This design was run with a modified .lib file in place of the original IHP SG13G2 PDK's. Gate delays, capacitances and power were changed (see the excerpt below), so these are not the results of the original IHP SG13G2. The PDK's .lef, .gds and wire RC files are unchanged.

## src/rtl/pipeline_hazard_unit.sv

```systemverilog
// pipeline_hazard_unit: forwarding selects and stall/flush control for a 5-stage pipeline.
// Performance counters are built only when HAZARD_PERF_CNT_EN is defined.
module pipeline_hazard_unit #(
    parameter int REG_AW  = 5,
    parameter int MUL_LAT = 3,
    parameter int CNT_W   = 32
) (
    input  logic              clk,
    input  logic              rst,
    input  logic [REG_AW-1:0] rs1_d_i,
    input  logic [REG_AW-1:0] rs2_d_i,
    input  logic [REG_AW-1:0] rd_d_i,
    input  logic              valid_d_i,
    input  logic              rs1_used_d_i,
    input  logic              rs2_used_d_i,
    input  logic              regwrite_d_i,
    input  logic              load_d_i,
    input  logic              mul_d_i,
    input  logic              branch_taken_e_i,
    output logic [1:0]        fwd_a_o,
    output logic [1:0]        fwd_b_o,
    output logic              stall_f_o,
    output logic              stall_d_o,
    output logic              stall_e_o,
    output logic              flush_d_o,
    output logic              flush_e_o,
    output logic [CNT_W-1:0]  stall_cnt_o,
    output logic [CNT_W-1:0]  flush_cnt_o
);
    localparam logic [3:0] MUL_CNT = 4'(MUL_LAT - 1);

    logic              e_valid, e_regwrite, e_load, e_rs1_used, e_rs2_used;
    logic [REG_AW-1:0] e_rd, e_rs1, e_rs2;
    logic              m_valid, m_regwrite, w_valid, w_regwrite;
    logic [REG_AW-1:0] m_rd, w_rd;
    logic [3:0]        busy_cnt;
    logic              mul_busy, load_use, lu_stall, br_flush, d_take, m_ok, w_ok;

    assign mul_busy = busy_cnt != 4'd0;
    assign load_use = valid_d_i & e_valid & e_load & (e_rd != '0) &
                      ((rs1_used_d_i & (rs1_d_i == e_rd)) | (rs2_used_d_i & (rs2_d_i == e_rd)));
    // A held multiply keeps its E-stage neighbours frozen, so it masks branch and load-use.
    assign br_flush = branch_taken_e_i & ~mul_busy;
    assign lu_stall = load_use & ~branch_taken_e_i & ~mul_busy;

    assign stall_f_o = mul_busy | lu_stall;
    assign stall_d_o = mul_busy | lu_stall;
    assign stall_e_o = mul_busy;
    assign flush_d_o = br_flush;
    assign flush_e_o = br_flush | lu_stall;

    assign m_ok    = m_valid & m_regwrite & (m_rd != '0);
    assign w_ok    = w_valid & w_regwrite & (w_rd != '0);
    assign fwd_a_o = ~e_rs1_used ? 2'b00 : (m_ok & (m_rd == e_rs1)) ? 2'b10 :
                     (w_ok & (w_rd == e_rs1)) ? 2'b01 : 2'b00;
    assign fwd_b_o = ~e_rs2_used ? 2'b00 : (m_ok & (m_rd == e_rs2)) ? 2'b10 :
                     (w_ok & (w_rd == e_rs2)) ? 2'b01 : 2'b00;

    assign d_take = valid_d_i & ~flush_e_o;

    always_ff @(posedge clk) begin
        if (rst) begin
            {e_valid, e_regwrite, e_load, e_rs1_used, e_rs2_used} <= '0;
            {e_rd, e_rs1, e_rs2} <= '0;
            {m_valid, m_regwrite, m_rd} <= '0;
            {w_valid, w_regwrite, w_rd} <= '0;
            busy_cnt <= 4'd0;
        end else begin
            w_valid    <= m_valid;
            w_regwrite <= m_regwrite;
            w_rd       <= m_rd;
            if (mul_busy) begin
                m_valid    <= 1'b0;
                m_regwrite <= 1'b0;
                m_rd       <= '0;
                busy_cnt   <= busy_cnt - 4'd1;
            end else begin
                m_valid    <= e_valid;
                m_regwrite <= e_regwrite;
                m_rd       <= e_rd;
                e_valid    <= d_take;
                e_regwrite <= d_take & regwrite_d_i;
                e_load     <= d_take & load_d_i;
                e_rs1_used <= d_take & rs1_used_d_i;
                e_rs2_used <= d_take & rs2_used_d_i;
                e_rd       <= d_take ? rd_d_i : '0;
                e_rs1      <= d_take ? rs1_d_i : '0;
                e_rs2      <= d_take ? rs2_d_i : '0;
                busy_cnt   <= (d_take & mul_d_i) ? MUL_CNT : 4'd0;
            end
        end
    end

`ifdef HAZARD_PERF_CNT_EN
    always_ff @(posedge clk) begin
        if (rst) begin
            stall_cnt_o <= '0;
            flush_cnt_o <= '0;
        end else begin
            if (stall_f_o) stall_cnt_o <= stall_cnt_o + 1'b1;
            if (flush_d_o) flush_cnt_o <= flush_cnt_o + 1'b1;
        end
    end
`else
    assign stall_cnt_o = '0;
    assign flush_cnt_o = '0;
`endif
endmodule

```

## config.mk

```make
export PLATFORM = ihp-sg13g2
export DESIGN_NAME = pipeline_hazard_unit
export DESIGN_NICKNAME = d
export VERILOG_FILES = /design/src/rtl/pipeline_hazard_unit.sv
export SDC_FILE = /design/constraint.sdc
export NUM_CORES = 1
export LEC_CHECK = 0
export ABC_AREA = 1
export BUFFER_PORTS_ARGS = -buffer_cell sg13g2_buf_1
export CAP_MARGIN = 20
export CORE_ASPECT_RATIO = 0.8
export CORE_MARGIN = 20
export CORE_UTILIZATION = 37
export DETAILED_ROUTE_END_ITERATION = 12
export GPL_ROUTABILITY_DRIVEN = 0
export LIB_FILES = /design/modified/sg13g2_stdcell_typ_1p20V_25C.lib
export PLACE_DENSITY_LB_ADDON = 0.08
export SLEW_MARGIN = 10
export SYNTH_ARGS = -nofsm -noshare
export SYNTH_HDL_FRONTEND = slang
export SYNTH_SLANG_ARGS = --single-unit
```

## constraint.sdc

```tcl
create_clock -name clk -period 2 [get_ports clk]
set_clock_uncertainty 0.2 [all_clocks]
set_input_delay 0.1 -clock clk [delete_from_list [all_inputs] [get_ports clk]]
set_output_delay 0.1 -clock clk [all_outputs]
set_load 0.01 [all_outputs]
```

## ihp-sg13g2_excerpts/config.mk

```make
# From ihp-sg13g2/config.mk (excerpt)
# A value set with ?= is a default, which the design's own settings replace.
export DONT_USE_CELLS += \
sg13g2_lgcp_1 \
sg13g2_sighold \
sg13g2_slgcp_1 \
sg13g2_dfrbp_2
export CORE_MARGIN ?= 17.5
export PLACE_DENSITY ?= 0.65
export MIN_ROUTING_LAYER    ?= Metal2
export MAX_ROUTING_LAYER    ?= Metal5
```

## ihp-sg13g2_excerpts/tech.lef

```lef
# From ihp-sg13g2/lef/sg13g2_tech.lef (excerpt)
LAYER Metal2
  TYPE ROUTING ;
  DIRECTION VERTICAL ;
  PITCH 0.48 ;
  WIDTH 0.20 ;
END Metal2
LAYER Metal3
  TYPE ROUTING ;
  DIRECTION HORIZONTAL ;
  PITCH 0.42 ;
  WIDTH 0.20 ;
END Metal3
LAYER Metal4
  TYPE ROUTING ;
  DIRECTION VERTICAL ;
  PITCH 0.48 ;
  WIDTH 0.20 ;
END Metal4
LAYER Metal5
  TYPE ROUTING ;
  DIRECTION HORIZONTAL ;
  PITCH 0.42 ;
  WIDTH 0.20 ;
END Metal5
# From ihp-sg13g2/lef/sg13g2_stdcell.lef (excerpt)
SITE CoreSite
  CLASS CORE ;
  SIZE 0.48 BY 3.78 ;
END CoreSite
```

## ihp-sg13g2_excerpts/setRC.tcl

```tcl
# From ihp-sg13g2/setRC.tcl (excerpt)
# kohm/um and pF/um, for estimates until the routed wires are extracted.
set_layer_rc -layer Metal2 -resistance 2.53519E-03 -capacitance 1.69121E-04
set_layer_rc -layer Metal3 -resistance 1.54329E-03 -capacitance 1.82832E-04
set_layer_rc -layer Metal4 -resistance 6.31424E-04 -capacitance 1.66454E-04
set_layer_rc -layer Metal5 -resistance 6.84051E-04 -capacitance 8.57431E-05
set_wire_rc -signal -resistance 2.07259E-03 -capacitance 1.73072E-04
set_wire_rc -clock -resistance 2.48603E-03 -capacitance 1.44812E-04
```

## ihp-sg13g2_excerpts/modified/cells.lib

```liberty
/* modified .lib: these are not the original PDK's values */
/* Excerpt of the modified library that the flow read. It holds, for a selection of cell families,
   the type with the most instances after synthesis of run 1. Some cells of the worst setup path
   after layout of run 1 are included. Some of that path's arcs have their delay table, with only
   the index points near the path's slews and loads. Further tables are examples, with their first
   few index points only. Everything else is left out. */
/* /design/modified/sg13g2_stdcell_typ_1p20V_25C.lib (modified) */
library (sg13g2_stdcell_typ_1p20V_25C) {
  delay_model : table_lookup;
  capacitive_load_unit (1,pf);
  leakage_power_unit : "1pW";
  time_unit : "1ns";
  voltage_unit : "1V";
  nom_voltage : 1.2;
  power_lut_template (POWER_7x7ds1) {
    variable_1 : input_transition_time;
    variable_2 : total_output_net_capacitance;
  }
  lu_table_template (TIMING_DELAY_7x7ds1) {
    variable_1 : input_net_transition;
    variable_2 : total_output_net_capacitance;
  }
  power_lut_template (passive_POWER_7x1ds1) {
    variable_1 : input_transition_time;
  }
  cell (sg13g2_a21oi_2) {
    area : 14.5152;
    cell_leakage_power : 217.499;
    pin (Y) {
      direction : "output";
      function : "!((A1*A2)+B1)";
      timing () {
        related_pin : "A1";
        timing_sense : negative_unate;
        timing_type : combinational;
        cell_fall (TIMING_DELAY_7x7ds1) {
          index_1 ("0.0966, 0.174, 0.3294");
          index_2 ("0.001, 0.0468, 0.078");
          values ( \
            "0.0809294, 0.223088, 0.305203", \
            "0.102445, 0.269861, 0.356704", \
            "0.132014, 0.344001, 0.445195" \
          );
        }
      }
      internal_power () {
        related_pin : "B1";
        rise_power (POWER_7x7ds1) {
          index_1 ("0.0186, 0.0966");
          index_2 ("0.001, 0.0468");
          values ( \
            "0.00332259, 0.00408697", \
            "0.00331232, 0.00375634" \
          );
        }
      }
    }
    pin (A1) {
      direction : "input";
      capacitance : 0.00563865;
    }
    pin (A2) {
      direction : "input";
      capacitance : 0.00589787;
    }
    pin (B1) {
      direction : "input";
      capacitance : 0.00547091;
    }
  }
  cell (sg13g2_and2_1) {
    area : 9.072;
    cell_leakage_power : 116.969;
    pin (X) {
      direction : "output";
      function : "(A*B)";
      timing () {
        related_pin : "A";
        timing_sense : positive_unate;
        timing_type : combinational;
        cell_rise (TIMING_DELAY_7x7ds1) {
          index_1 ("0.0186, 0.0966");
          index_2 ("0.001, 0.0234, 0.039");
          values ( \
            "0.117347, 0.239095, 0.316449", \
            "0.174322, 0.297794, 0.375013" \
          );
        }
      }
    }
    pin (A) {
      direction : "input";
      capacitance : 0.00213575;
    }
    pin (B) {
      direction : "input";
      capacitance : 0.00213034;
    }
  }
  cell (sg13g2_buf_1) {
    area : 7.2576;
    cell_leakage_power : 90.4599;
    pin (X) {
      direction : "output";
      function : "A";
      internal_power () {
        related_pin : "A";
        rise_power (POWER_7x7ds1) {
          index_1 ("0.0186, 0.0966, 0.174");
          index_2 ("0.001, 0.0234, 0.039");
          values ( \
            "0.00400009, 0.00428709, 0.00427972", \
            "0.00381013, 0.00404538, 0.00409914", \
            "0.00383673, 0.0040093, 0.00401533" \
          );
        }
      }
    }
    pin (A) {
      direction : "input";
      capacitance : 0.00160701;
    }
  }
  cell (sg13g2_buf_2) {
    area : 9.072;
    pin (X) {
      direction : "output";
      function : "A";
      timing () {
        related_pin : "A";
        timing_sense : positive_unate;
        timing_type : combinational;
        cell_rise (TIMING_DELAY_7x7ds1) {
          index_1 ("0.174, 0.3294");
          index_2 ("0.001, 0.0468");
          values ( \
            "0.124797, 0.201855", \
            "0.16196, 0.2435" \
          );
        }
      }
    }
    pin (A) {
      direction : "input";
      capacitance : 0.00185967;
    }
  }
  cell (sg13g2_dfrbpq_1) {
    area : 48.9888;
    cell_leakage_power : 607.514;
    pin (Q) {
      direction : "output";
      function : "IQ";
    }
    pin (CLK) {
      direction : "input";
      capacitance : 0.00268659;
      internal_power () {
        rise_power (passive_POWER_7x1ds1) {
          index_1 ("0.0186, 0.0966");
          values ( \
            "0.00806416, 0.00778216" \
          );
        }
      }
    }
    pin (D) {
      direction : "input";
      capacitance : 0.00137703;
    }
    pin (RESET_B) {
      direction : "input";
      capacitance : 0.00493406;
    }
    ff (IQ,IQN) {
      clear : "RESET_B'";
      clocked_on : "CLK";
      next_state : "D";
    }
  }
  cell (sg13g2_dfrbpq_2) {
    area : 50.8032;
    pin (Q) {
      direction : "output";
      function : "IQ";
      timing () {
        related_pin : "CLK";
        timing_sense : non_unate;
        timing_type : rising_edge;
        cell_fall (TIMING_DELAY_7x7ds1) {
          index_1 ("0.0186, 0.0966");
          index_2 ("0.001, 0.0468");
          values ( \
            "0.211831, 0.291045", \
            "0.259554, 0.338676" \
          );
        }
      }
    }
    pin (CLK) {
      direction : "input";
      capacitance : 0.00269569;
    }
    pin (D) {
      direction : "input";
      capacitance : 0.00138058;
    }
    pin (RESET_B) {
      direction : "input";
      capacitance : 0.0049768;
    }
    ff (IQ,IQN) {
      clear : "RESET_B'";
      clocked_on : "CLK";
      next_state : "D";
    }
  }
  cell (sg13g2_inv_1) {
    area : 5.4432;
    cell_leakage_power : 51.6626;
    pin (Y) {
      direction : "output";
      function : "!(A)";
    }
    pin (A) {
      direction : "input";
      capacitance : 0.00215059;
    }
  }
  cell (sg13g2_inv_2) {
    area : 7.2576;
    pin (Y) {
      direction : "output";
      function : "!(A)";
      timing () {
        related_pin : "A";
        timing_sense : negative_unate;
        timing_type : combinational;
        cell_rise (TIMING_DELAY_7x7ds1) {
          index_1 ("0.0186, 0.0966");
          index_2 ("0.001, 0.0468");
          values ( \
            "0.0253922, 0.119709", \
            "0.0478022, 0.179937" \
          );
        }
      }
    }
    pin (A) {
      direction : "input";
      capacitance : 0.00425616;
    }
  }
  cell (sg13g2_nand2_2) {
    area : 10.8864;
    pin (Y) {
      direction : "output";
      function : "!(A*B)";
      timing () {
        related_pin : "B";
        timing_sense : negative_unate;
        timing_type : combinational;
        cell_fall (TIMING_DELAY_7x7ds1) {
          index_1 ("0.0186, 0.0966, 0.174, 0.3294");
          index_2 ("0.001, 0.0468, 0.078");
          values ( \
            "0.0627194, 0.249056, 0.373396", \
            "0.107255, 0.318186, 0.443865", \
            "0.132258, 0.377185, 0.508558", \
            "0.163508, 0.474047, 0.62119" \
          );
        }
      }
    }
    pin (A) {
      direction : "input";
      capacitance : 0.00570345;
    }
    pin (B) {
      direction : "input";
      capacitance : 0.00582739;
    }
  }
  cell (sg13g2_nand3_1) {
    area : 9.072;
    cell_leakage_power : 83.6974;
    pin (Y) {
      direction : "output";
      function : "!(A*B*C)";
    }
    pin (A) {
      direction : "input";
      capacitance : 0.00293737;
    }
    pin (B) {
      direction : "input";
      capacitance : 0.00306968;
    }
    pin (C) {
      direction : "input";
      capacitance : 0.00303875;
    }
  }
  cell (sg13g2_nor2_1) {
    area : 7.2576;
    cell_leakage_power : 97.0205;
    pin (Y) {
      direction : "output";
      function : "!(A+B)";
    }
    pin (A) {
      direction : "input";
      capacitance : 0.00301027;
    }
    pin (B) {
      direction : "input";
      capacitance : 0.00288987;
    }
  }
  cell (sg13g2_nor3_2) {
    area : 16.3296;
    pin (Y) {
      direction : "output";
      function : "!(A+B+C)";
      timing () {
        related_pin : "A";
        timing_sense : negative_unate;
        timing_type : combinational;
        cell_rise (TIMING_DELAY_7x7ds1) {
          index_1 ("0.0186, 0.0966");
          index_2 ("0.001, 0.0468");
          values ( \
            "0.1166, 0.458437", \
            "0.158467, 0.504125" \
          );
        }
      }
    }
    pin (A) {
      direction : "input";
      capacitance : 0.00570209;
    }
    pin (B) {
      direction : "input";
      capacitance : 0.00569428;
    }
    pin (C) {
      direction : "input";
      capacitance : 0.00551613;
    }
  }
  cell (sg13g2_o21ai_1) {
    area : 9.072;
    cell_leakage_power : 88.648;
    pin (Y) {
      direction : "output";
      function : "!((A1+A2)*B1)";
      timing () {
        related_pin : "A1";
        timing_sense : negative_unate;
        timing_type : combinational;
        cell_rise (TIMING_DELAY_7x7ds1) {
          index_1 ("0.0186, 0.0966, 0.174");
          index_2 ("0.001, 0.0234");
          values ( \
            "0.130341, 0.436073", \
            "0.185929, 0.499262", \
            "0.222074, 0.553342" \
          );
        }
      }
    }
    pin (A1) {
      direction : "input";
      capacitance : 0.00333783;
    }
    pin (A2) {
      direction : "input";
      capacitance : 0.00330719;
    }
    pin (B1) {
      direction : "input";
      capacitance : 0.00317753;
    }
  }
  cell (sg13g2_tiehi) {
    area : 7.2576;
    cell_leakage_power : 45.2916;
    pin (L_HI) {
      direction : "output";
      function : "1";
    }
  }
  cell (sg13g2_xnor2_1) {
    area : 14.5152;
    cell_leakage_power : 111.017;
    pin (Y) {
      direction : "output";
      function : "!(A^B)";
      timing () {
        related_pin : "A";
        timing_sense : non_unate;
        timing_type : combinational;
        cell_rise (TIMING_DELAY_7x7ds1) {
          index_1 ("0.0186, 0.0966");
          index_2 ("0.001, 0.0234, 0.039");
          values ( \
            "0.0614676, 0.210649, 0.312272", \
            "0.0925897, 0.246999, 0.349033" \
          );
        }
      }
    }
    pin (A) {
      direction : "input";
      capacitance : 0.0047223;
    }
    pin (B) {
      direction : "input";
      capacitance : 0.00427418;
    }
  }
}
```

The following results are with the modified .lib, not the original.
### Use of the excerpt's cells after synthesis of run 1

Instances and area
* buf_1: count 66, total area 479.0 µm²
* dfrbpq_1: count 38, total area 1861.6 µm²
* nor2_1: count 33, total area 239.5 µm²
* inv_1: count 23, total area 125.2 µm²
* a21oi_2: count 20, total area 290.3 µm²
* xnor2_1: count 19, total area 275.8 µm²
* inv_2: count 19, total area 137.9 µm²
* nand3_1: count 9, total area 81.6 µm²
* nand2_2: count 2, total area 21.8 µm²
* nor3_2: count 1, total area 16.3 µm²
* and2_1: count 1, total area 9.1 µm²
* o21ai_1: count 1, total area 9.1 µm²
* tiehi: count 1, total area 7.3 µm²
* types not in the excerpt (13): count 59, total area 626.0 µm²
* total: count 292, total area 4180.4 µm²

### Worst setup path after layout of run 1, arc by arc

Extracted parasitics: loads include the wires, and delays are computed at the effective capacitance, not at the whole load.

* path type: reg-to-reg
* clock arrival at the launching flip-flop: 0.2266 ns

Arcs
* dfrbpq_2: pins CLK to Q, edges rise to fall, wire delay to the input 0.0000 ns, slew at the input 0.0407 ns, fanout 2, load 0.0130 pF, arc delay 0.2461 ns
* nor3_2: pins A to Y, edges fall to rise, wire delay to the input 0.0002 ns, slew at the input 0.0421 ns, fanout 2, load 0.0098 pF, arc delay 0.1948 ns
* nand2_2: pins B to Y, edges rise to fall, wire delay to the input 0.0001 ns, slew at the input 0.1649 ns, fanout 2, load 0.0183 pF, arc delay 0.2203 ns
* buf_2: pins A to X, edges fall to fall, wire delay to the input 0.0004 ns, slew at the input 0.1479 ns, fanout 4, load 0.0256 pF, arc delay 0.1562 ns
* inv_4: pins A to Y, edges fall to rise, wire delay to the input 0.0002 ns, slew at the input 0.0572 ns, fanout 3, load 0.0152 pF, arc delay 0.0516 ns
* nand2_2: pins A to Y, edges rise to fall, wire delay to the input 0.0002 ns, slew at the input 0.0411 ns, fanout 2, load 0.0108 pF, arc delay 0.1060 ns
* nor4_2: pins A to Y, edges fall to rise, wire delay to the input 0.0001 ns, slew at the input 0.0946 ns, fanout 1, load 0.0062 pF, arc delay 0.2790 ns
* buf_2: pins A to X, edges rise to rise, wire delay to the input 0.0001 ns, slew at the input 0.1946 ns, fanout 4, load 0.0127 pF, arc delay 0.1495 ns
* buf_1: pins A to X, edges rise to rise, wire delay to the input 0.0001 ns, slew at the input 0.0457 ns, fanout 3, load 0.0218 pF, arc delay 0.1297 ns
* a21oi_2: pins A1 to Y, edges rise to fall, wire delay to the input 0.0003 ns, slew at the input 0.1020 ns, fanout 1, load 0.0052 pF, arc delay 0.0958 ns
* inv_2: pins A to Y, edges fall to rise, wire delay to the input 0.0000 ns, slew at the input 0.0622 ns, fanout 1, load 0.0028 pF, arc delay 0.0424 ns

* arrival time: 1.8996 ns
* required time: 1.8828 ns
* setup slack: -0.0167 ns

The following results are with the modified .lib, not the original.
==> run metrics, run 1 <==
Clock transition at path regs=around 0.05 ns; Least-Margin Pin Slew=0.265 ns; core area=~0.011 mm2; reg-to-reg critical path endpoint=e_rs1[2]$_SDFFE_PP0N_; layer with the highest usage=Metal2; Ports=97; Num CTS Buffers=9; startpoint types=flip-flop; worst hold start=rst; XOR/XNOR Fraction of Synth Area=9.03%; Placed Area=between 0.004 and 0.005 mm2; chip width=about 160 um; # Max-Cap Violations=0; initial antenna violation count=0; period utilisation layout=101%; post-synthesis simple-gate area fraction=17.8%; Peak supply drop=approximately 0.0076 V; Yosys reg bits=38; max_slew headroom=about nine tenths; std cell rows=24; register area share after synthesis=44.5%; GRT overflow=0; Post-Route WL=slightly below 9 mm; crit path cell chain=nor3_2 > nand2_2 > buf_2 > inv_4 > nand2_2 > nor4_2 > buf_2 > buf_1 > a21oi_2 > inv_2; Layout fillers=642; TAP cells=0; Final setup violation count=8; CP max stage delay=0.28 ns; CP max FO=4; internal reg-to-reg setup slack=-0.02 ns; Synth Area per Inst=around 14 um2; clk sinks=38; outcome=complete, but fails checks; routing usage on Metal2=13.6%; gr usage total=5.69%; layout cell share with drive strength beyond 1=21.5%; max-fanout violation count=0; finished layout cell area=approximately 0.0054 mm2; Syn Std Cell Area=between 0.004 and 0.005 mm2; worst endpoint data arrival time=~1.9 ns; die area=roughly 0.021 mm2; clock root buffer=buf_4; antenna-violating nets left=0; CP Capture Type=flip-flop; CTS tree=done; Layout Cells excl Fill=approximately 420; R2R cell count=10; Starting Density=38.9%; I/O Buffers=32; Data required, critical path=approximately 1.9 ns; Metal2 WL=approximately 4.6 mm; min cycle time layout=approximately 2.0 ns; setup tns final=-0.0426 ns; sequential cell area=approximately 0.0019 mm2; Yosys top cell area share=around 45%; f_max=between 400 and 500 MHz; clock latency on the worst-skew pair=about 0.24 ns; vias per inst=between 4 and 5; pwr dens=between 300 and 400 mW/mm2; Final Hold Viols=0; Metal3 usage=about 9.7%; detailed-route wire length per cell=20.9 um; Cells after Synth=between 200 and 300; mux share of post-synthesis cell area=0%; Max Slew Vio Count=0; DIE HEIGHT=approximately 140 um; Worst R2R Start=busy_cnt[2]$_SDFF_PP0_; Hold Path Sink=e_valid$_SDFFE_PP0N_; Nets=approximately 440; failing checks=negative setup slack; Area growth, synth to finish=30.2%; vias in the first global route=~1,900; slowest cell on the critical path=nor4_2; Longest Clk Path Bufs=2; global-route wire length before repair=~13 mm; unrepaired setup endpoints after global routing=true; DR iter-0 viols=45; vias=1,716; main combinational cell family by area after synthesis=buffers and inverters; Placed Cells incl. Taps=approximately 370; Hold Path Depth=4; Multi-input gate area=0.00155 mm2; commonest non-fill, non-tap cell in the layout=tielo; worst hold-check path type=in -> reg; DR pass1 iterations=4; Metal4 global-route usage=0%; Metal4 wire length=approximately 46 um; Synth cell types=26; n_diodes=0; DR WL Metal3=4.07 mm; Leakage=around 290 nW; synth top area cells=dfrbpq_1, buf_1, a21oi_2, xnor2_1, nor2_1; H-tree levels=3; Yosys Warn Count=1; DRC errors left=0; hpwl dp=about 7.1 mm; PnR worst setup slack=-0.0167 ns; Compound-Gate Fraction of Synth Area=between 8 and 9%; largest net degree at the start of global routing=9; area leader, netlist=dfrbpq_1; Crit Path Category=reg -> reg; most frequent cells in the layout=tielo, buf_1, tiehi, dfrbpq_1, nor2_1
## critical path: cells and delay by family, from the launching register on
kind	cells	cell delay [ns]
flops	1	0.25
simple gates	4	0.80
compound gates	1	0.10
buf+inv	5	0.53
## flip-flops by register name (all words and copies together), names as in the netlist
| name | flops |
|---|---|
| w_valid | 1 |
| e_valid | 1 |
| e_rs2 | 5 |
| e_rs1 | 5 |
| m_rd | 5 |
| w_rd | 5 |
| e_rs2_used | 1 |
| w_regwrite | 1 |
| e_rs1_used | 1 |
| m_valid | 1 |
| e_load | 1 |
| e_rd | 5 |
| busy_cnt | 4 |
| e_regwrite | 1 |
| m_regwrite | 1 |
## layer usage
metal   share of wire [%]  up-vias
Metal5                  0        -
Metal1                  -     1010
Metal4               0.53        0
Metal3                 47       10
Metal2                 53      696
## layout make-up
type | instances | share of cell area, %
clock buffers | 11 | 2.93
multi-input cells | 139 | 28.4
tie cells | 102 | 13.6
inverters | 43 | 5.20
repair buffers | 85 | 15.4
flip-flops and latches | 38 | 34.4
## cells in the mapped netlist (all sizes together)
| cell type | instances |
|---|---|
| nand2 | 8 |
| nor4 | 6 |
| nor2 | 33 |
| and2 | 1 |
| tielo | 1 |
| nor3 | 6 |
| tiehi | 1 |
| xnor2 | 19 |
| xor2 | 7 |
| inv | 43 |
| nand4 | 1 |
| a21oi | 26 |
| dlygate4sd2 | 1 |
| dfrbpq | 38 |
| nor2b | 22 |
| o21ai | 1 |
| buf | 69 |
| nand3 | 9 |
## worst max-delay path by stage
stage,from,to,cells past startpoint
after CTS,e_rd[3]$_SDFFE_PP0N_,flush_e_o,9
after floorplan,busy_cnt[0]$_SDFF_PP0_,e_rs1[4]$_SDFFE_PP0N_,8
final,busy_cnt[2]$_SDFF_PP0_,e_rs1[2]$_SDFFE_PP0N_,10
after global routing,busy_cnt[2]$_SDFF_PP0_,stall_d_o,9
after detailed placement,e_rd[2]$_SDFFE_PP0N_,e_rs2[4]$_SDFFE_PP0N_,8
after global placement,e_rd[0]$_SDFFE_PP0N_,e_rs2[4]$_SDFFE_PP0N_,9
## power breakdown
part | internal (mW) | total (mW) | switching [mW]
Sequential | 0.879 | 0.946 | 0.0668
Clock | 0.140 | 0.309 | 0.168
Combinational | 0.245 | 0.567 | 0.322
Total | 1.26 | 1.82 | 0.557
## cell families after synthesis
kind of cell           count (synthesis)
other                                  2
XOR/XNOR                              26
flip-flops                            38
AO/OA/AOI/OAI                         27
AND/OR/NAND/NOR                       86
buffers and inverters                113
## repair_timing
| action | CTS | global route |
|---|---|---|
| setup buffers | 0 | 15 |
| pin swaps | 0 | 14 |
| resized for setup | 6 | 31 |
| endpoints found under the setup margin | 18 | 26 |
| hold buffers | 21 | 0 |
| cloned | 0 | 0 |
| hold endpoints to repair | 20 | 0 |
## metrics by stage
step | setup WS, ns | util, % | hold WS, ns | power, mW
detailed placement | 0.00171 | 43.8 | 0.130 | 1.40
finish | -0.0167 | 50.6 | 0.0792 | 1.82
CTS | -0.0138 | 48.7 | 0.0590 | 1.74
floorplan | 0.0331 | - | 0.0498 | 1.29
global placement | 0.00801 | 43.8 | 0.127 | 1.40
global route | -0.0951 | 50.6 | 0.125 | 1.95
(Power assumes the default switching activity.)
==> run 2, diff against run 1 <==
--- a/config.mk
+++ b/config.mk
@@ -15,6 +15,7 @@
 export GPL_ROUTABILITY_DRIVEN = 0
 export LIB_FILES = /design/modified/sg13g2_stdcell_typ_1p20V_25C.lib
 export PLACE_DENSITY_LB_ADDON = 0.08
+export SKIP_LAST_GASP = 1
 export SLEW_MARGIN = 10
 export SYNTH_ARGS = -nofsm -noshare
 export SYNTH_HDL_FRONTEND = slang
The following results are with the modified .lib, not the original.
==> run 2 against run 1 <==
The flow still finishes with violations (negative setup slack). Die area stayed put. Register-to-register slack about the same. Final cell count unchanged. Power is 0.22% lower. Core utilization fell by 0.051 points. Critical path depth up 7. Clock-buffer cell count unchanged. Via count increased by 0.58%. Highest routed layer unchanged.
==> run metrics, run 2 (same netlist as run 1, synthesis figures left out) <==
largest net degree at the start of global routing=9; Max Slew Vio Count=0; P_sw=approximately 560 uW; most frequent cells in the layout=tielo, buf_1, tiehi, dfrbpq_1, nor2_1; DR pass1 iterations=4; # Max-Cap Violations=0; Layout Cells excl Fill=~420; max_slew headroom=between 80% and 90%; Num CTS Buffers=9; most used cell, CP=buf_1; std cell rows=24; Leakage=288 nW; vias in the first global route=roughly 1,900; min cycle time layout=2.01 ns; Nets=approximately 440; slowest cell on the critical path=dfrbpq_2; chip width=between 150 and 200 um; PnR worst setup slack=-0.00863 ns; gr usage total=around 5.7%; failing checks=negative setup slack; Post-Route WL=about 8.8 mm; Seq pwr share=a little over half; Starting Density=38.9%; clock latency on the worst-skew pair=0.24 ns; f_max=498 MHz; hpwl dp=between 7 and 8 mm; Final Hold Viols=0; CP max stage delay=0.25 ns; commonest non-fill, non-tap cell in the layout=tielo; clock share of power=~17%; GRT overflow=0; Clock transition at path regs=0.05 ns; Multi-input gate area=roughly 0.0015 mm2; Worst path top cell family by delay=buffers and inverters; detailed-route wire length per cell=roughly 21 um; Final setup violation count=3; Data required, critical path=1.86 ns; CTS tree=done; worst endpoint data arrival time=1.87 ns; Final Util=50.6%; die area=about 0.021 mm2; Logic pwr share=a little under a third; worst hold-check path type=in -> reg; clock root buffer=buf_4; H-tree levels=3; Net Sw Frac=a little over 30%; Peak supply drop=between 0.007 and 0.008 V; Int Power=between 1 and 1.5 mW; DIE HEIGHT=between 100 and 150 um; clk sinks=38; Longest Clk Path Bufs=2; Total Power Consumption=roughly 1.8 mW; layout cell share with drive strength beyond 1=approximately a fifth; DR iter-0 viols=44; CP bufs+invs=14; I/O Buffers=32; Least-Margin Pin Slew=approximately 0.27 ns; outcome=complete, but fails checks; Area growth, synth to finish=30.1%; vias per inst=slightly above 4; antenna-violating nets left=0; DRC errors left=0; TAP cells=0; sequential cell area=0.00187 mm2; startpoint types=flip-flop; n_diodes=0; global-route wire length before repair=13.0 mm; crit path cell chain=nor3_2 > buf_1 > buf_1 > buf_1 > buf_1 > buf_1 > buf_1 > buf_1 > buf_1 > buf_1 > buf_1 > buf_1 > buf_1 > buf_1 > buf_1 > nor2_1 > nor2_2; core area=roughly 0.011 mm2; CP max FO=2; setup tns final=-0.0123 ns; Ports=97; vias=~1,700; Placed Cells incl. Taps=approximately 370; pwr dens=between 300 and 400 mW/mm2; Layout fillers=~640; Crit Path Category=reg -> reg; max-fanout violation count=0; CP Capture Type=flip-flop; unrepaired setup endpoints after global routing=true; initial antenna violation count=0; period utilisation layout=100%; hold slack=roughly 0.07 ns
==> run 2: changes by cell type in the layout (fill, tap and decap cells not counted) <==
cell	delta
buf_1	+1
nor2_1	+1
nor2_2	-1
buf_2	-1
==> run 2: path summary, 6_finish.rpt <==
check	from	endpoint	slack, ns	depth (start not counted)
setup / recovery	busy_cnt[2]$_SDFF_PP0_	busy_cnt[2]$_SDFF_PP0_	-0.009	17
hold / removal	rst	e_valid$_SDFFE_PP0N_	0.07	4
setup reg to reg	busy_cnt[2]$_SDFF_PP0_	busy_cnt[2]$_SDFF_PP0_	-0.009	17
hold reg to reg	m_regwrite$_SDFF_PP0_	w_regwrite$_SDFF_PP0_	0.19	1
==> run 2: metal layers <==
layer   up-vias  wire [um]  track usage (%)
Metal1     1010          -                -
Metal3       17       4080             9.67
Metal5        -          0                0
Metal4        0         65                0
Metal2      699       4620             13.6
==> run 2: repair_timing <==
item | 4_1_cts | 5_1_grt
pin swaps | 0 | 13
setup buffers | 0 | 15
endpoints found under the hold margin | 20 | 0
hold buffers | 21 | 0
resized for setup | 6 | 29
setup endpoints to repair | 18 | 26
==> run 2: power by group through the flow <==
stage / Combinational [mW] / Clock (mW) / Sequential [mW]
2_1_floorplan: 0.354 / 0 / 0.932
3_3_place_gp: 0.452 / 0 / 0.951
3_5_place_dp: 0.450 / 0 / 0.952
4_1_cts: 0.477 / 0.323 / 0.943
5_1_grt: 0.637 / 0.352 / 0.959
6_report: 0.563 / 0.309 / 0.945
==> run 2: cell type report <==
cell class	instances	area share (%)
clock buffer	11	2.94
sequential	38	34.5
inverter	43	5.21
multi-input combinational	139	28.4
timing repair buffer	85	15.4
tie	102	13.6
==> run 2: tightest hold or removal path, stage by stage <==
cell and delay (ns):
buf_1 0.09, nor2_1 0.13, a21oi_2 0.10, inv_1 0.05
==> run 2: stage by stage <==
| stage | area, um2 | setup WS (ns) |
|---|---|---|
| 2_1_floorplan | 4910 | 0.0331 |
| 3_3_place_gp | 4710 | 0.00801 |
| 3_5_place_dp | 4710 | 0.00171 |
| 4_1_cts | 5240 | -0.0138 |
| 5_1_grt | 5440 | -0.122 |
| 6_report | 5440 | -0.00863 |
==> run 3, diff against run 2 <==
--- a/config.mk
+++ b/config.mk
@@ -15,8 +15,9 @@
 export GPL_ROUTABILITY_DRIVEN = 0
 export LIB_FILES = /design/modified/sg13g2_stdcell_typ_1p20V_25C.lib
 export PLACE_DENSITY_LB_ADDON = 0.08
+export SETUP_SLACK_MARGIN = 0.1
 export SKIP_LAST_GASP = 1
-export SLEW_MARGIN = 10
+export SLEW_MARGIN = 15
 export SYNTH_ARGS = -nofsm -noshare
 export SYNTH_HDL_FRONTEND = slang
 export SYNTH_SLANG_ARGS = --single-unit
==> constraint.sdc (replaced) <==
create_clock -name clk -period 2.34 [get_ports clk]
set_clock_uncertainty 0.2 [all_clocks]
set_input_delay 0.117 -clock clk [delete_from_list [all_inputs] [get_ports clk]]
set_output_delay 0.117 -clock clk [all_outputs]
set_load 0.01 [all_outputs]
The following results are with the modified .lib, not the original.
==> run 3 against run 2 <==
The flow now finishes without violations. Global-route usage fell by 0.28 points. Final area decreased by 4.4%. Highest routed layer unchanged. Critical endpoint is now e_rs2_used$_SDFFE_PP0N_. Power shrank 19%. Worst hold slack worse by 0.017 ns. Via count decreased by 5.3%.
==> run metrics, run 3 (same netlist as run 1, synthesis figures left out) <==
outcome=finished clean; Area growth, synth to finish=24.3%; Final setup violation count=0; P_sw=433 uW; Worst path top cell family by delay=simple AND/OR/NAND/NOR gates; Metal4 global-route usage=0%; CP Capture Type=flip-flop; Nets=around 420; Longest Clk Path Bufs=2; most frequent cells in the layout=tielo, buf_1, dfrbpq_1, tiehi, nor2_1; initial antenna violation count=0; vias in the first global route=about 1,900; Metal2 WL=about 4.3 mm; min cycle time layout=2.06 ns; pwr dens=roughly 280 mW/mm2; internal reg-to-reg setup slack=between 0.2 and 0.3 ns; vias per inst=4.09; Num CTS Buffers=9; Ports=97; max-fanout violation count=0; Leakage=295 nW; n_diodes=0; CP max stage delay=between 0.3 and 0.4 ns; Logic pwr share=roughly 27%; sequential cell area=between 0.0015 and 0.002 mm2; startpoint types=flip-flop; Data required, critical path=approximately 2.2 ns; max_slew headroom=a little over four fifths; Net Sw Frac=between 20% and 30%; clock latency on the worst-skew pair=0.22 ns; reg-to-reg critical path endpoint=e_rs2_used$_SDFFE_PP0N_; clk sinks=38; R2R cell count=9; routing usage on Metal2=a little over an eighth; Least-Margin Pin Slew=roughly 0.40 ns; CP startpoint=e_rd[3]$_SDFFE_PP0N_; core area=0.0108 mm2; TAP cells=0; CP bufs+invs=3; hpwl dp=6.90 mm; slowest cell on the critical path=nor4_2; most used cell, CP=a21oi_2; DR WL Metal3=between 3 and 4 mm; commonest non-fill, non-tap cell in the layout=tielo; worst hold start=rst; finished layout cell area=between 0.005 and 0.006 mm2; Final Util=between 40% and 50%; GRT overflow=0; layout cell share with drive strength beyond 1=14.5%; global-route wire length before repair=around 12 mm; Clock transition at path regs=0.04 ns; detailed-route wire length per cell=between 20 and 25 um; DR iter-0 viols=37; Metal3 usage=under 10%; vias=1,635; Placed Cells incl. Taps=364; worst endpoint data arrival time=between 1.5 and 2 ns; hold slack=approximately 0.055 ns; Seq pwr share=between 50% and 60%; H-tree levels=3; antenna-violating nets left=0; die area=0.0215 mm2; largest net degree at the start of global routing=9; I/O Buffers=32; chip width=roughly 160 um; Metal4 wire length=3 um; Crit Path Category=reg -> reg; period utilisation layout=between 80 and 90%; std cell rows=24; Layout Cells excl Fill=400; unrepaired setup endpoints after global routing=false; Post-Route WL=8.15 mm; clock root buffer=buf_4; Final Hold Viols=0; layer with the highest usage=Metal2; CP max FO=7; Layout fillers=between 600 and 700; crit path cell chain=inv_1 > nor2_1 > nor3_1 > nand2_1 > a21oi_2 > nor4_2 > buf_2 > a21oi_2 > inv_2; setup tns final=0 ns; DIE HEIGHT=135 um; clock share of power=between 10% and 20%; Multi-input gate area=0.00148 mm2; Int Power=1.03 mW; DRC errors left=0; f_max=about 490 MHz; Hold Path Sink=busy_cnt[1]$_SDFF_PP0_; Worst R2R Start=e_rd[3]$_SDFFE_PP0N_; gr usage total=5.41%; Placed Area=between 0.004 and 0.005 mm2; Max Slew Vio Count=0; worst hold-check path type=in -> reg; CTS tree=done; Starting Density=just under 40%; Hold Path Depth=4; # Max-Cap Violations=0; DR pass1 iterations=4; Peak supply drop=around 0.0038 V
## run 3: cell types whose count changed in the layout (fill, tap and decap cells not counted), sizes merged
cell / before / now
buf: 75 / 57
## run 3: cell type report
class                   instances  share of cell area [%]
repair buffers                 67                    13.1
flip-flops and latches         38                    35.8
clock buffers                  11                    3.07
tie cells                     102                    14.2
inverters                      43                    5.27
multi-input cells             139                    28.5
## run 3: worst min-delay path, cell delays in order
cell and delay [ns]:
buf_1 0.08, inv_1 0.08, o21ai_1 0.11, a21oi_1 0.05
## run 3: metrics by stage
step	power [mW]	worst slack [ns]
after floorplan	1.10	0.373
after global routing	1.57	0.103
after detailed placement	1.19	0.0331
after CTS	1.48	0.111
final	1.47	0.280
after global placement	1.19	0.0541
## run 3: power by group through the flow
| stage | Clock, mW | Combinational [mW] | Sequential (mW) |
|---|---|---|---|
| after CTS | 0.277 | 0.391 | 0.810 |
| after detailed placement | 0 | 0.370 | 0.819 |
| final | 0.263 | 0.397 | 0.807 |
| after global routing | 0.301 | 0.455 | 0.819 |
| after floorplan | 0 | 0.302 | 0.796 |
| after global placement | 0 | 0.369 | 0.818 |
## run 3: worst max-delay path by stage
stage / endpoint / slack [ns] / cells after the start
6_report: e_rs2_used$_SDFFE_PP0N_ / 0.28 / 9
5_1_grt: e_rs1[4]$_SDFFE_PP0N_ / 0.10 / 10
4_1_cts: flush_e_o / 0.11 / 9
3_5_place_dp: e_rs2[4]$_SDFFE_PP0N_ / 0.03 / 10
3_3_place_gp: e_rs2[3]$_SDFFE_PP0N_ / 0.05 / 8
2_1_floorplan: e_rs1[4]$_SDFFE_PP0N_ / 0.37 / 8
## run 3: repair_timing
item,in CTS,in global routing
pin swaps,2,2
setup endpoints to repair,20,24
gates resized for setup,0,1
hold endpoints to repair,20,0
hold buffers,21,0
gates cloned,0,0
setup buffers,2,2
## run 3: per-layer routing
metal / up-vias / part of all wire, %
Metal5: - / 0
Metal2: 660 / 53
Metal3: 2 / 47
Metal4: 0 / 0.037
Metal1: 973 / -
